File: src/rtl/adc_interleave_seq.sv
// adc_interleave_seq: round-robin channel sequencer for a registered 32:1 ADC mux with frame counting
//   clk           rising-edge clock
//   GlobalReset   asynchronous active-high reset
//   start         begin sequencing from IDLE (last_ch_cfg latched)
//   stop          finish the current frame, drain, return to IDLE
//   last_ch_cfg   last channel index of a frame
//   x_adc_select  channel select to the mux
//   x_adc         mux output, valid one cycle after its select
//   sample_out    captured sample, sample_ch its channel, sample_valid strobe
//   frame_done    strobe with the last channel's sample, frame_cnt completed frames
//   busy          high outside IDLE
module adc_interleave_seq #(
   parameter int DATA_W = 32,
   parameter int SEL_W  = 5,
   parameter int CNT_W  = 16
) (
   input  logic              clk,
   input  logic              GlobalReset,
   input  logic              start,
   input  logic              stop,
   input  logic [SEL_W-1:0]  last_ch_cfg,
   output logic [SEL_W-1:0]  x_adc_select,
   input  logic [DATA_W-1:0] x_adc,
   output logic [DATA_W-1:0] sample_out,
   output logic [SEL_W-1:0]  sample_ch,
   output logic              sample_valid,
   output logic              frame_done,
   output logic [CNT_W-1:0]  frame_cnt,
   output logic              busy
);
   typedef enum logic [1:0] {IDLE, RUN, DRAIN} state_t;
   state_t state, state_nxt;
   logic [SEL_W-1:0] sel, sel_d, last_ch;
   logic stop_pend, iss_d, drain_cnt, issue, at_last, last_sample;
   always_ff @(posedge clk or posedge GlobalReset)
      if (GlobalReset) state <= IDLE;
      else state <= state_nxt;
   always_comb begin
      at_last = sel == last_ch;
      state_nxt = state == IDLE ? (start ? RUN : IDLE) :
                  state == RUN  ? ((stop_pend && at_last) ? DRAIN : RUN) :
                  (drain_cnt ? IDLE : DRAIN);
   end
   always_comb begin
      busy = state != IDLE;
      issue = state == RUN;
      x_adc_select = sel;
   end
   // sel_d/iss_d align the issued select with the registered mux output
   assign last_sample = iss_d && sel_d == last_ch;
   always_ff @(posedge clk or posedge GlobalReset)
      if (GlobalReset) begin
         sel <= '0;
         sel_d <= '0;
         last_ch <= '0;
         stop_pend <= 1'b0;
         iss_d <= 1'b0;
         drain_cnt <= 1'b0;
         sample_out <= '0;
         sample_ch <= '0;
         sample_valid <= 1'b0;
         frame_done <= 1'b0;
         frame_cnt <= '0;
      end else begin
         sel <= (issue && !at_last) ? sel + 1'b1 : '0;
         drain_cnt <= state == DRAIN ? ~drain_cnt : 1'b0;
         stop_pend <= state == IDLE ? (start & stop) : (stop_pend | (issue & stop));
         iss_d <= issue;
         sel_d <= sel;
         sample_valid <= iss_d;
         frame_done <= last_sample;
         if (iss_d) begin
            sample_out <= x_adc;
            sample_ch <= sel_d;
         end
         if (last_sample) frame_cnt <= frame_cnt + 1'b1;
         if (state == IDLE && start) begin
            last_ch <= last_ch_cfg;
            frame_cnt <= '0;
         end
      end
endmodule

File: config.mk
export PLATFORM = asap7
export DESIGN_NAME = adc_interleave_seq
export DESIGN_NICKNAME = d
export VERILOG_FILES = /design/src/rtl/adc_interleave_seq.sv
export SDC_FILE = /design/constraint.sdc
export NUM_CORES = 1
export LEC_CHECK = 0
export BUFFER_PORTS_ARGS = -buffer_cell BUFx2_ASAP7_75t_R
export CORE_UTILIZATION = 45
export CORNER = TC
export DETAILED_ROUTE_END_ITERATION = 8
export PLACE_DENSITY = 0.71
export SLEW_MARGIN = 20
export SYNTH_ARGS = -nofsm -noshare
export SYNTH_HDL_FRONTEND = slang
export SYNTH_SLANG_ARGS = --single-unit
export TNS_END_PERCENT = 20
File: constraint.sdc
# times in ps, capacitances in fF
create_clock -name clk -period 327 [get_ports clk]
set_input_delay 65.4 -clock clk [delete_from_list [all_inputs] [get_ports clk]]
set_output_delay 65.4 -clock clk [all_outputs]
set_load 2 [all_outputs]
==> out/summary.txt, run 1 <==
Sink Count = 75
Top_reg_cell synth = DFFASRHQNx1
Crit share post-route = 0.920
IO Count = 102
PwrDens = 17,100 nW/um^2
Layout area overhead = 28.5%
PortBufs = 101
Drt drc = 0
Yosys top cell area share = 0.572
Synth Register Bits = 75
Sequential fraction of the synthesis area = 0.572
GPL Wtd Cong = 0.511
Final Power = 0.00109 W
Vias in the first global route = 3,236
Initial Util = 0.462
Die Width = 12.5 um
Cell variety after synth = 23
Worst-Margin Slew = 134 ps
Most frequent cells in the layout = BUFx2, DFFASRHQNx1, TIEHIx1
Routed Antenna Nets = 0
Worst r2r path cells = 6
Clk slew on worst S/H paths = 39 ps
Die H = 12.5 um
Crit path kind = flip-flop to flip-flop
Die Area = 156 sq um
Critical Path RT = 374 ps
Pins Over Slew Limit = 0
Worst-Skew Late Latency = 65 ps
Yosys top cell by area = DFFASRHQNx1
Worst Hold End = last_ch[2]
Share of layout cells above drive strength 1 = 0.391
Post-Syn Area = 49.7 sq um
Largest family of logic cells by synthesized area = simple AND/OR/NAND/NOR gates
Core area = 107 sq um
Post-Synthesis Cells = 330
Unrepaired setup endpoints after global routing = no
CP Data Arrival Time = 347 ps
Setup bufs post-CTS = 0
Post-DR vias/cell = 5.86
Hold WS = 14.8 ps
RR Startpoint = last_ch[3]
Fmax = 3.33 GHz
Worst hold path type = primary input to flip-flop
Final Skew = 6.88 ps
Hold Fails Final Rpt = 0
Crit path time final = 301 ps
FP Rows = 38
Area fraction in compound gates after synthesis = 0.149
Leak pwr = 43.0 nW
H-tree depth = 3
Worst Setup SP = last_ch[3]
Max cap viols = 0
TritonCTS Buffers = 9
Final setup violating endpoints = 0
Antenna diode count = 0
Post-DP HPWL = 704 um
Detailed-route via count = 3,460
Setup tns final = 0 ps
Max-slew headroom = 0.581
Post-synth ARST share = 1.00
Root buf cell = BUFx2
Commonest non-fill, non-tap cell in the layout = BUFx2
Synth top area cells = DFFASRHQNx1, AO21x1, AND2x2
Cts hold-fix bufs = 0
Worst R2R End = frame_cnt[0]
Largest net degree at the start of global routing = 76
Critical Path Start Type = flip-flop
Grt ovf = 0
Reg2reg setup slack = 26 ps
Crit-path max FO = 10
Fin nets = 550
Initial DRT Pass Iterations = 3
Worst hold path cell count = 2
Syn_area_per_cell = 0.151 sq um
CTS tree = built
Ys Warns = 1
Routed WL = 953 um
Simple-gate portion of the synthesized area = 0.154
XOR/XNOR Fraction of Synth Area = 0.0452
Status = completed
Tot GR Track Use = 0.0774
Global-route wire length before repair = 1.56 mm
Drt wl/cell = 1.62 um
CTS max path bufs = 2
CP Capture Type = flip-flop
VDD IR-drop max = 8.33 mV
Post-synthesis adder-cell area fraction = 0
Iteration-0 DRC Markers = 71
Post-cts gate resize count = 0
Fill count = 592
Worst hold path startpoint = last_ch_cfg[2]
## Yosys cell counts (2+ instances only)
| master | number |
|---|---|
| OA21x2 | 11 |
| AND3x1 | 9 |
| DFFASRHQNx1 | 75 |
| AND2x2 | 37 |
| BUFx2 | 11 |
| OAI21x1 | 10 |
| OR5x1 | 2 |
| OR2x2 | 5 |
| INVx1 | 68 |
| NOR2x1 | 3 |
| XNOR2x2 | 8 |
| AO21x1 | 39 |
| XOR2x2 | 6 |
| OR3x1 | 11 |
| OR4x1 | 4 |
| OA211x2 | 11 |
| NAND2x1 | 14 |
## power by group
| part | internal (W) | switching (W) | total, W | leakage [nW] |
|---|---|---|---|---|
| Clock | 0.0000863 | 0.0000920 | 0.000178 | 2.12 |
| Sequential | 0.000372 | 0.0000501 | 0.000423 | 12.4 |
| Combinational | 0.000251 | 0.000240 | 0.000491 | 28.6 |
## layer usage
metal | vias to the layer above | wire length (um) | GRT usage
M7 | - | 0 | 0
M2 | 1895 | 350 | 0.187
M1 | 1319 | - | -
M5 | 0 | 38 | 0.0229
M3 | 199 | 428 | 0.141
M6 | 0 | 0 | 0
M4 | 47 | 135 | 0.0336
## stage by stage
step,cell area [sq um],cells,utilization,worst slack (ps)
after detailed placement,62.1,574,0.578,35.0
after global routing,63.9,590,0.594,12.8
final,63.9,590,0.594,26.2
after floorplan,52.9,404,-,36.6
after CTS,63.9,590,0.594,24.8
after global placement,62.1,574,0.578,39.8
## state kept, by name (all words and copies together) (netlist names)
name,count
sample_ch,5
drain_cnt,1
state,2
last_ch,5
sample_out,32
x_adc_select,5
frame_done,1
frame_cnt,16
iss_d,1
sel_d,5
sample_valid,1
stop_pend,1
## cells by family (layout without fill, tap and decap cells)
family,after synthesis,in the layout
other,1,75
buffers and inverters,80,190
AO/OA/AOI/OAI,74,74
flip-flops,75,75
AND/OR/NAND/NOR,86,86
XOR/XNOR,14,14
## area by class of cell
class | instances | area, sq um | area share
Multi-Input combinational cell | 174 | 17.3 | 0.271
Clock buffer | 14 | 1.59 | 0.0249
Clock inverter | 2 | 0.160 | 0.00251
Tie cell | 75 | 3.28 | 0.0514
Tap cell | 76 | 2.22 | 0.0347
Sequential cell | 75 | 28.4 | 0.445
Inverter | 68 | 2.99 | 0.0468
Timing Repair Buffer | 106 | 7.92 | 0.124
## how the worst max path moves through the flow
| stage | end | slack (ps) | cells past startpoint |
|---|---|---|---|
| CTS | frame_cnt[0] | 25 | 6 |
| detailed placement | frame_cnt[0] | 35 | 6 |
| global route | frame_cnt[0] | 13 | 6 |
| finish | frame_cnt[0] | 26 | 6 |
| global placement | frame_cnt[11] | 40 | 5 |
| floorplan | frame_cnt[11] | 37 | 6 |
## worst max-delay path: stages (launching register included)
cell and delay, ps:
DFFASRHQNx1 78, XNOR2x2 41, AND4x1 20, NAND2x1 46
INVx1 40, XNOR2x2 37, AND2x2 19
No activity file was read; power rests on OpenSTA's default activity.
==> run 2, diff against run 1 <==
clock period = 370 ps   (was 327 ps; I/O delays follow)
==> out/summary.txt, run 2 (synthesized netlist as in run 1, its figures left out) <==
Worst Hold End = sample_out[6] (was last_ch[2])
Core area = 107 sq um (unchanged)
H-tree depth = 3 (unchanged)
WL M4 = 128 um (was 135 um)
Tot GR Track Use = 0.0767 (was 0.0774)
Die Area = 156 sq um (unchanged)
Fmax = 3.31 GHz (was 3.33 GHz)
Routed WL = 952 um (was 953 um)
Initial DRT Pass Iterations = 3 (unchanged)
Crit-path max FO = 15 (was 10)
Vias in the first global route = 3,276 (was 3,236)
Hold Fails Final Rpt = 0 (unchanged)
TritonCTS Buffers = 9 (unchanged)
Cts hold-fix bufs = 0 (unchanged)
Critical Path RT = 415 ps (was 374 ps)
Reg2reg setup slack = 68 ps (was 26 ps)
Crit share post-route = 0.817 (was 0.920)
CP Data Arrival Time = 348 ps (was 347 ps)
Setup bufs post-CTS = 0 (unchanged)
Status = completed (unchanged)
Worst r2r path cells = 6 (unchanged)
Die H = 12.5 um (unchanged)
Max cap viols = 0 (unchanged)
Area of the multi-input gates = 17.3 sq um (unchanged)
M2 WL = 361 um (was 350 um)
CP Capture Type = flip-flop (unchanged)
Drt wl/cell = 1.62 um (about the same)
Largest net degree at the start of global routing = 76 (unchanged)
Placed cell areas = 62.0 sq um (was 62.1 sq um)
Fin nets = 549 (was 550)
Worst hold path startpoint = x_adc[6] (was last_ch_cfg[2])
CTS tree = built (unchanged)
Max-slew headroom = 0.522 (was 0.581)
M3 Routed Length = 418 um (was 428 um)
Pins Over Slew Limit = 0 (unchanged)
PwrDens = 15,100 nW/um^2 (was 17,100 nW/um^2)
Root buf cell = BUFx2 (unchanged)
Critical Path Start Type = flip-flop (unchanged)
RR Startpoint = last_ch[3] (unchanged)
Post-DR vias/cell = 5.99 (was 5.86)
Antenna diode count = 0 (unchanged)
FP Rows = 38 (unchanged)
Share of layout cells above drive strength 1 = 0.389 (was 0.391)
Detailed-route via count = 3,522 (was 3,460)
Register area = 28.4 sq um (unchanged)
Leak pwr = 42.5 nW (was 43.0 nW)
M4 Use GR = 0.0313 (was 0.0336)
Post-cts gate resize count = 0 (unchanged)
Final setup violating endpoints = 0 (unchanged)
Biggest regs = sample_out: 32 flops, frame_cnt: 16 flops (unchanged)
Sink Count = 75 (unchanged)
Register name with the most flops = sample_out (unchanged)
GPL Wtd Cong = 0.515 (was 0.511)
Max reg flops = 32 (unchanged)
Crit path time final = 302 ps (was 301 ps)
Post-DP HPWL = 712 um (was 704 um)
Setup tns final = 0 ps (unchanged)
IO Count = 102 (unchanged)
VDD IR-drop max = 6.67 mV (was 8.33 mV)
Most used routing layer = M2 (unchanged)
PortBufs = 101 (unchanged)
Worst R2R End = frame_cnt[15] (was frame_cnt[0])
Global-route wire length before repair = 1.54 mm (was 1.56 mm)
Final Power = 0.000960 W (was 0.00109 W)
Routed Antenna Nets = 0 (unchanged)
Worst path max stage delay = 78 ps (about the same)
Worst hold path cell count = 2 (unchanged)
Layout area overhead = 28.0% (was 28.5%)
M2 Use GR = 0.186 (was 0.187)
Crit-path cells = XNOR2x2 > AND4x1 > NAND2x1 > BUFx3 > OR3x1 > AND3x1 (was XNOR2x2 > AND4x1 > NAND2x1 > INVx1 > XNOR2x2 > AND2x2)
Worst hold path type = primary input to flip-flop (unchanged)
Worst Setup SP = last_ch[3] (unchanged)
Final Skew = 7.00 ps (was 6.88 ps)
Die Width = 12.5 um (unchanged)
Crit path kind = flip-flop to flip-flop (unchanged)
Most frequent cells in the layout = BUFx2, DFFASRHQNx1, TIEHIx1 (unchanged)
Initial Util = 0.462 (unchanged)
GR M3 Demand/Resource = 0.136 (was 0.141)
Fill count = 589 (was 592)
Clk slew on worst S/H paths = 38 ps (was 39 ps)
Commonest non-fill, non-tap cell in the layout = BUFx2 (unchanged)
Drt drc = 0 (unchanged)
Grt ovf = 0 (unchanged)
Crit-path slowest cell = DFFASRHQNx1 (unchanged)
Worst-Margin Slew = 153 ps (was 134 ps)
Worst-Skew Late Latency = 65 ps (about the same)
Iteration-0 DRC Markers = 93 (was 71)
Unrepaired setup endpoints after global routing = no (unchanged)
Design area = 63.6 sq um (was 63.9 sq um)
CTS max path bufs = 2 (unchanged)
## run 2: changes by cell type in the layout (fill, tap and decap cells not counted)
cell	delta
BUFx8	-3
BUFx10	+2
BUFx6f	-1
## run 2: report_power, final
part / switching, W / internal [W]
logic: 0.000212 / 0.000222
registers: 0.0000449 / 0.000329
clock network: 0.0000811 / 0.0000718
## run 2: routing by layer
| layer | up-vias | part of all wire |
|---|---|---|
| M7 | - | 0 |
| M6 | 0 | 0 |
| M5 | 0 | 0.045 |
| M4 | 52 | 0.13 |
| M3 | 225 | 0.44 |
| M2 | 1929 | 0.38 |
| M1 | 1316 | - |
## run 2: through the flow
step	cells	hold WS (ps)	setup WS, ps	utilization
floorplan	404	60.2	79.6	-
global placement	573	63.7	79.9	0.577
detailed placement	573	61.9	74.2	0.577
CTS	588	19.6	70.3	0.592
global route	588	14.0	59.6	0.592
finish	588	22.7	67.6	0.592
## run 2: worst max-delay path, delay by kind of cell, from the launching register on
kind | cells | cell delay, ps
xor+xnor | 1 | 41
buf+inv | 1 | 49
simple gates | 4 | 111
flops | 1 | 78
## run 2: final cells by class
type | instances | share of cell area
Multi-Input combinational cell | 174 | 0.272
Clock inverter | 2 | 0.00252
Sequential cell | 75 | 0.447
Tie cell | 75 | 0.0516
Tap cell | 76 | 0.0348
Timing Repair Buffer | 105 | 0.122
Clock buffer | 13 | 0.0231
Inverter | 68 | 0.0470
## run 2: worst max path at each step
stage | end | depth (start not counted) | slack (ps)
after global routing | frame_cnt[15] | 6 | 60
after floorplan | frame_cnt[11] | 6 | 80
final | frame_cnt[15] | 6 | 68
after CTS | frame_cnt[15] | 6 | 70
after global placement | frame_cnt[15] | 6 | 80
after detailed placement | frame_cnt[15] | 6 | 74
==> run 3, diff against run 2 <==
PLACE_DENSITY = 0.73   (was 0.71)
clock period = 265 ps   (was 370 ps; I/O delays follow)
==> out/summary.txt, run 3 (synthesized netlist as in run 1, its figures left out) <==
Unrepaired setup endpoints after global routing = yes (was no)
Largest net degree at the start of global routing = 76 (unchanged)
Post-layout util = 0.632 (was 0.592)
Register name with the most flops = sample_out (unchanged)
Fin nets = 607 (was 549)
Inst Count DP = 594 (was 573)
Biggest regs = sample_out: 32 flops, frame_cnt: 16 flops (unchanged)
PortBufs = 101 (unchanged)
Fmax = 3.79 GHz (was 3.31 GHz)
Layout area overhead = 36.7% (was 28.0%)
Share of layout cells above drive strength 1 = 0.453 (was 0.389)
Crit share post-route = 0.996 (was 0.817)
Fill count = 577 (was 589)
Worst hold path type = primary input to asynchronous set/reset pin (was primary input to flip-flop)
PwrDens = 19,800 nW/um^2 (was 15,100 nW/um^2)
Worst Setup SP = sel_d[4] (was last_ch[3])
Clk slew on worst S/H paths = 38 ps (about the same)
Max-slew headroom = 0.500 (was 0.522)
Iteration-0 DRC Markers = 104 (was 93)
Critical Path Start Type = flip-flop (unchanged)
Worst R2R End = frame_cnt[6] (was frame_cnt[15])
Post-DR vias/cell = 5.87 (was 5.99)
Setup bufs post-CTS = 0 (unchanged)
Initial Util = 0.462 (unchanged)
Root buf cell = BUFx2 (unchanged)
Reg2reg setup slack = 1 ps (was 68 ps)
Crit path time final = 264 ps (was 302 ps)
Initial DRT Pass Iterations = 3 (unchanged)
Routed Antenna Nets = 0 (unchanged)
Crit path kind = flip-flop to flip-flop (unchanged)
TritonCTS Buffers = 9 (unchanged)
Routed WL = 1.03 mm (was 952 um)
Global-route wire length before repair = 1.56 mm (was 1.54 mm)
CTS max path bufs = 2 (unchanged)
Status = completed (unchanged)
Worst r2r path cells = 6 (unchanged)
VDD IR-drop max = 9.68 mV (was 6.67 mV)
Vias in the first global route = 3,457 (was 3,276)
Crit-path max FO = 15 (unchanged)
CP Data Arrival Time = 309 ps (was 348 ps)
Core area = 107 sq um (unchanged)
Post-DP HPWL = 729 um (was 712 um)
Tot GR Track Use = 0.0786 (was 0.0767)
H-tree depth = 3 (unchanged)
Pins Over Slew Limit = 0 (unchanged)
Non-Filler Instances = 646 (was 588)
Die Width = 12.5 um (unchanged)
Final Skew = 7.63 ps (was 7.00 ps)
IO Count = 102 (unchanged)
Grt ovf = 0 (unchanged)
Worst-Skew Late Latency = 65 ps (about the same)
Max reg flops = 32 (unchanged)
Drt wl/cell = 1.59 um (was 1.62 um)
Hold WS = 12.6 ps (was 22.7 ps)
Max cap viols = 0 (unchanged)
Leak pwr = 48.6 nW (was 42.5 nW)
Critical Path RT = 310 ps (was 415 ps)
FP Rows = 38 (unchanged)
GPL Wtd Cong = 0.513 (was 0.515)
Detailed-route via count = 3,793 (was 3,522)
Antenna diode count = 0 (unchanged)
CP Capture Type = flip-flop (unchanged)
Hold Fails Final Rpt = 0 (unchanged)
Commonest non-fill, non-tap cell in the layout = BUFx2 (unchanged)
Die H = 12.5 um (unchanged)
Worst-Margin Slew = 160 ps (was 153 ps)
RR Startpoint = sel_d[4] (was last_ch[3])
Sink Count = 75 (unchanged)
Most frequent cells in the layout = BUFx2, DFFASRHQNx1, TIEHIx1 (unchanged)
CTS tree = built (unchanged)
Drt drc = 0 (unchanged)
Die Area = 156 sq um (unchanged)
Final setup violating endpoints = 0 (unchanged)
run 3: cell type report:
cell class / instances / area, sq um / area share
multi-input combinational: 174 / 17.3 / 0.255
clock inverter: 4 / 0.292 / 0.00429
timing repair buffer: 163 / 12.4 / 0.182
tie: 75 / 3.28 / 0.0483
tap: 76 / 2.22 / 0.0326
clock buffer: 11 / 1.04 / 0.0152
sequential: 75 / 28.4 / 0.418
inverter: 68 / 3.00 / 0.0442
run 3: per-layer routing:
metal	GRT usage	part of all wire	up-vias	wire, um
M1	-	-	1432	-
M2	0.168	0.35	2058	354
M3	0.155	0.47	244	481
M4	0.0289	0.12	59	127
M5	0.0372	0.060	0	62
M6	0	0	0	0
M7	0	0	-	0
run 3: worst max-delay path: stages (launching register included):
cell and delay (ps):
DFFASRHQNx1 73, XNOR2x2 34, AND4x1 36, NAND2x1 21, BUFx4f 34, OAI21x1 16
OA211x2 28
run 3: metrics by stage:
| stage | TNS (ps) | worst slack (ps) | instance area, sq um | total power, W |
|---|---|---|---|---|
| after floorplan | -41.2 | -22.5 | 52.9 | 0.000985 |
| after global placement | 0 | 11.4 | 63.9 | 0.00116 |
| after detailed placement | 0 | 6.92 | 63.9 | 0.00116 |
| after CTS | 0 | 1.01 | 65.9 | 0.00135 |
| after global routing | -28.4 | -4.13 | 67.9 | 0.00140 |
| final | 0 | 0.999 | 67.9 | 0.00135 |
run 3: repair_timing:
| item | CTS | global route |
|---|---|---|
| hold buffers | 10 | 27 |
| gates resized for setup | 0 | 2 |
| setup endpoints to repair | 0 | 11 |
| hold endpoints to repair | 10 | 27 |
run 3: how the worst max path moves through the flow:
stage	endpoint	slack, ps	cells after the start
2_1_floorplan	frame_cnt[11]	-22	6
3_3_place_gp	frame_cnt[15]	11	6
3_5_place_dp	frame_cnt[15]	7	6
4_1_cts	frame_cnt[6]	1	6
5_1_grt	frame_cnt[5]	-4	6
6_report	frame_cnt[6]	1	6
run 3: where the power goes:
| group | total (W) | internal, W | leakage (nW) | switching [W] |
|---|---|---|---|---|
| sequential | 0.000514 | 0.000459 | 12.4 | 0.0000547 |
| combinational | 0.000648 | 0.000334 | 34.7 | 0.000314 |
| clock | 0.000184 | 0.0000686 | 1.47 | 0.000115 |
| total | 0.00135 | 0.000862 | 48.6 | 0.000484 |
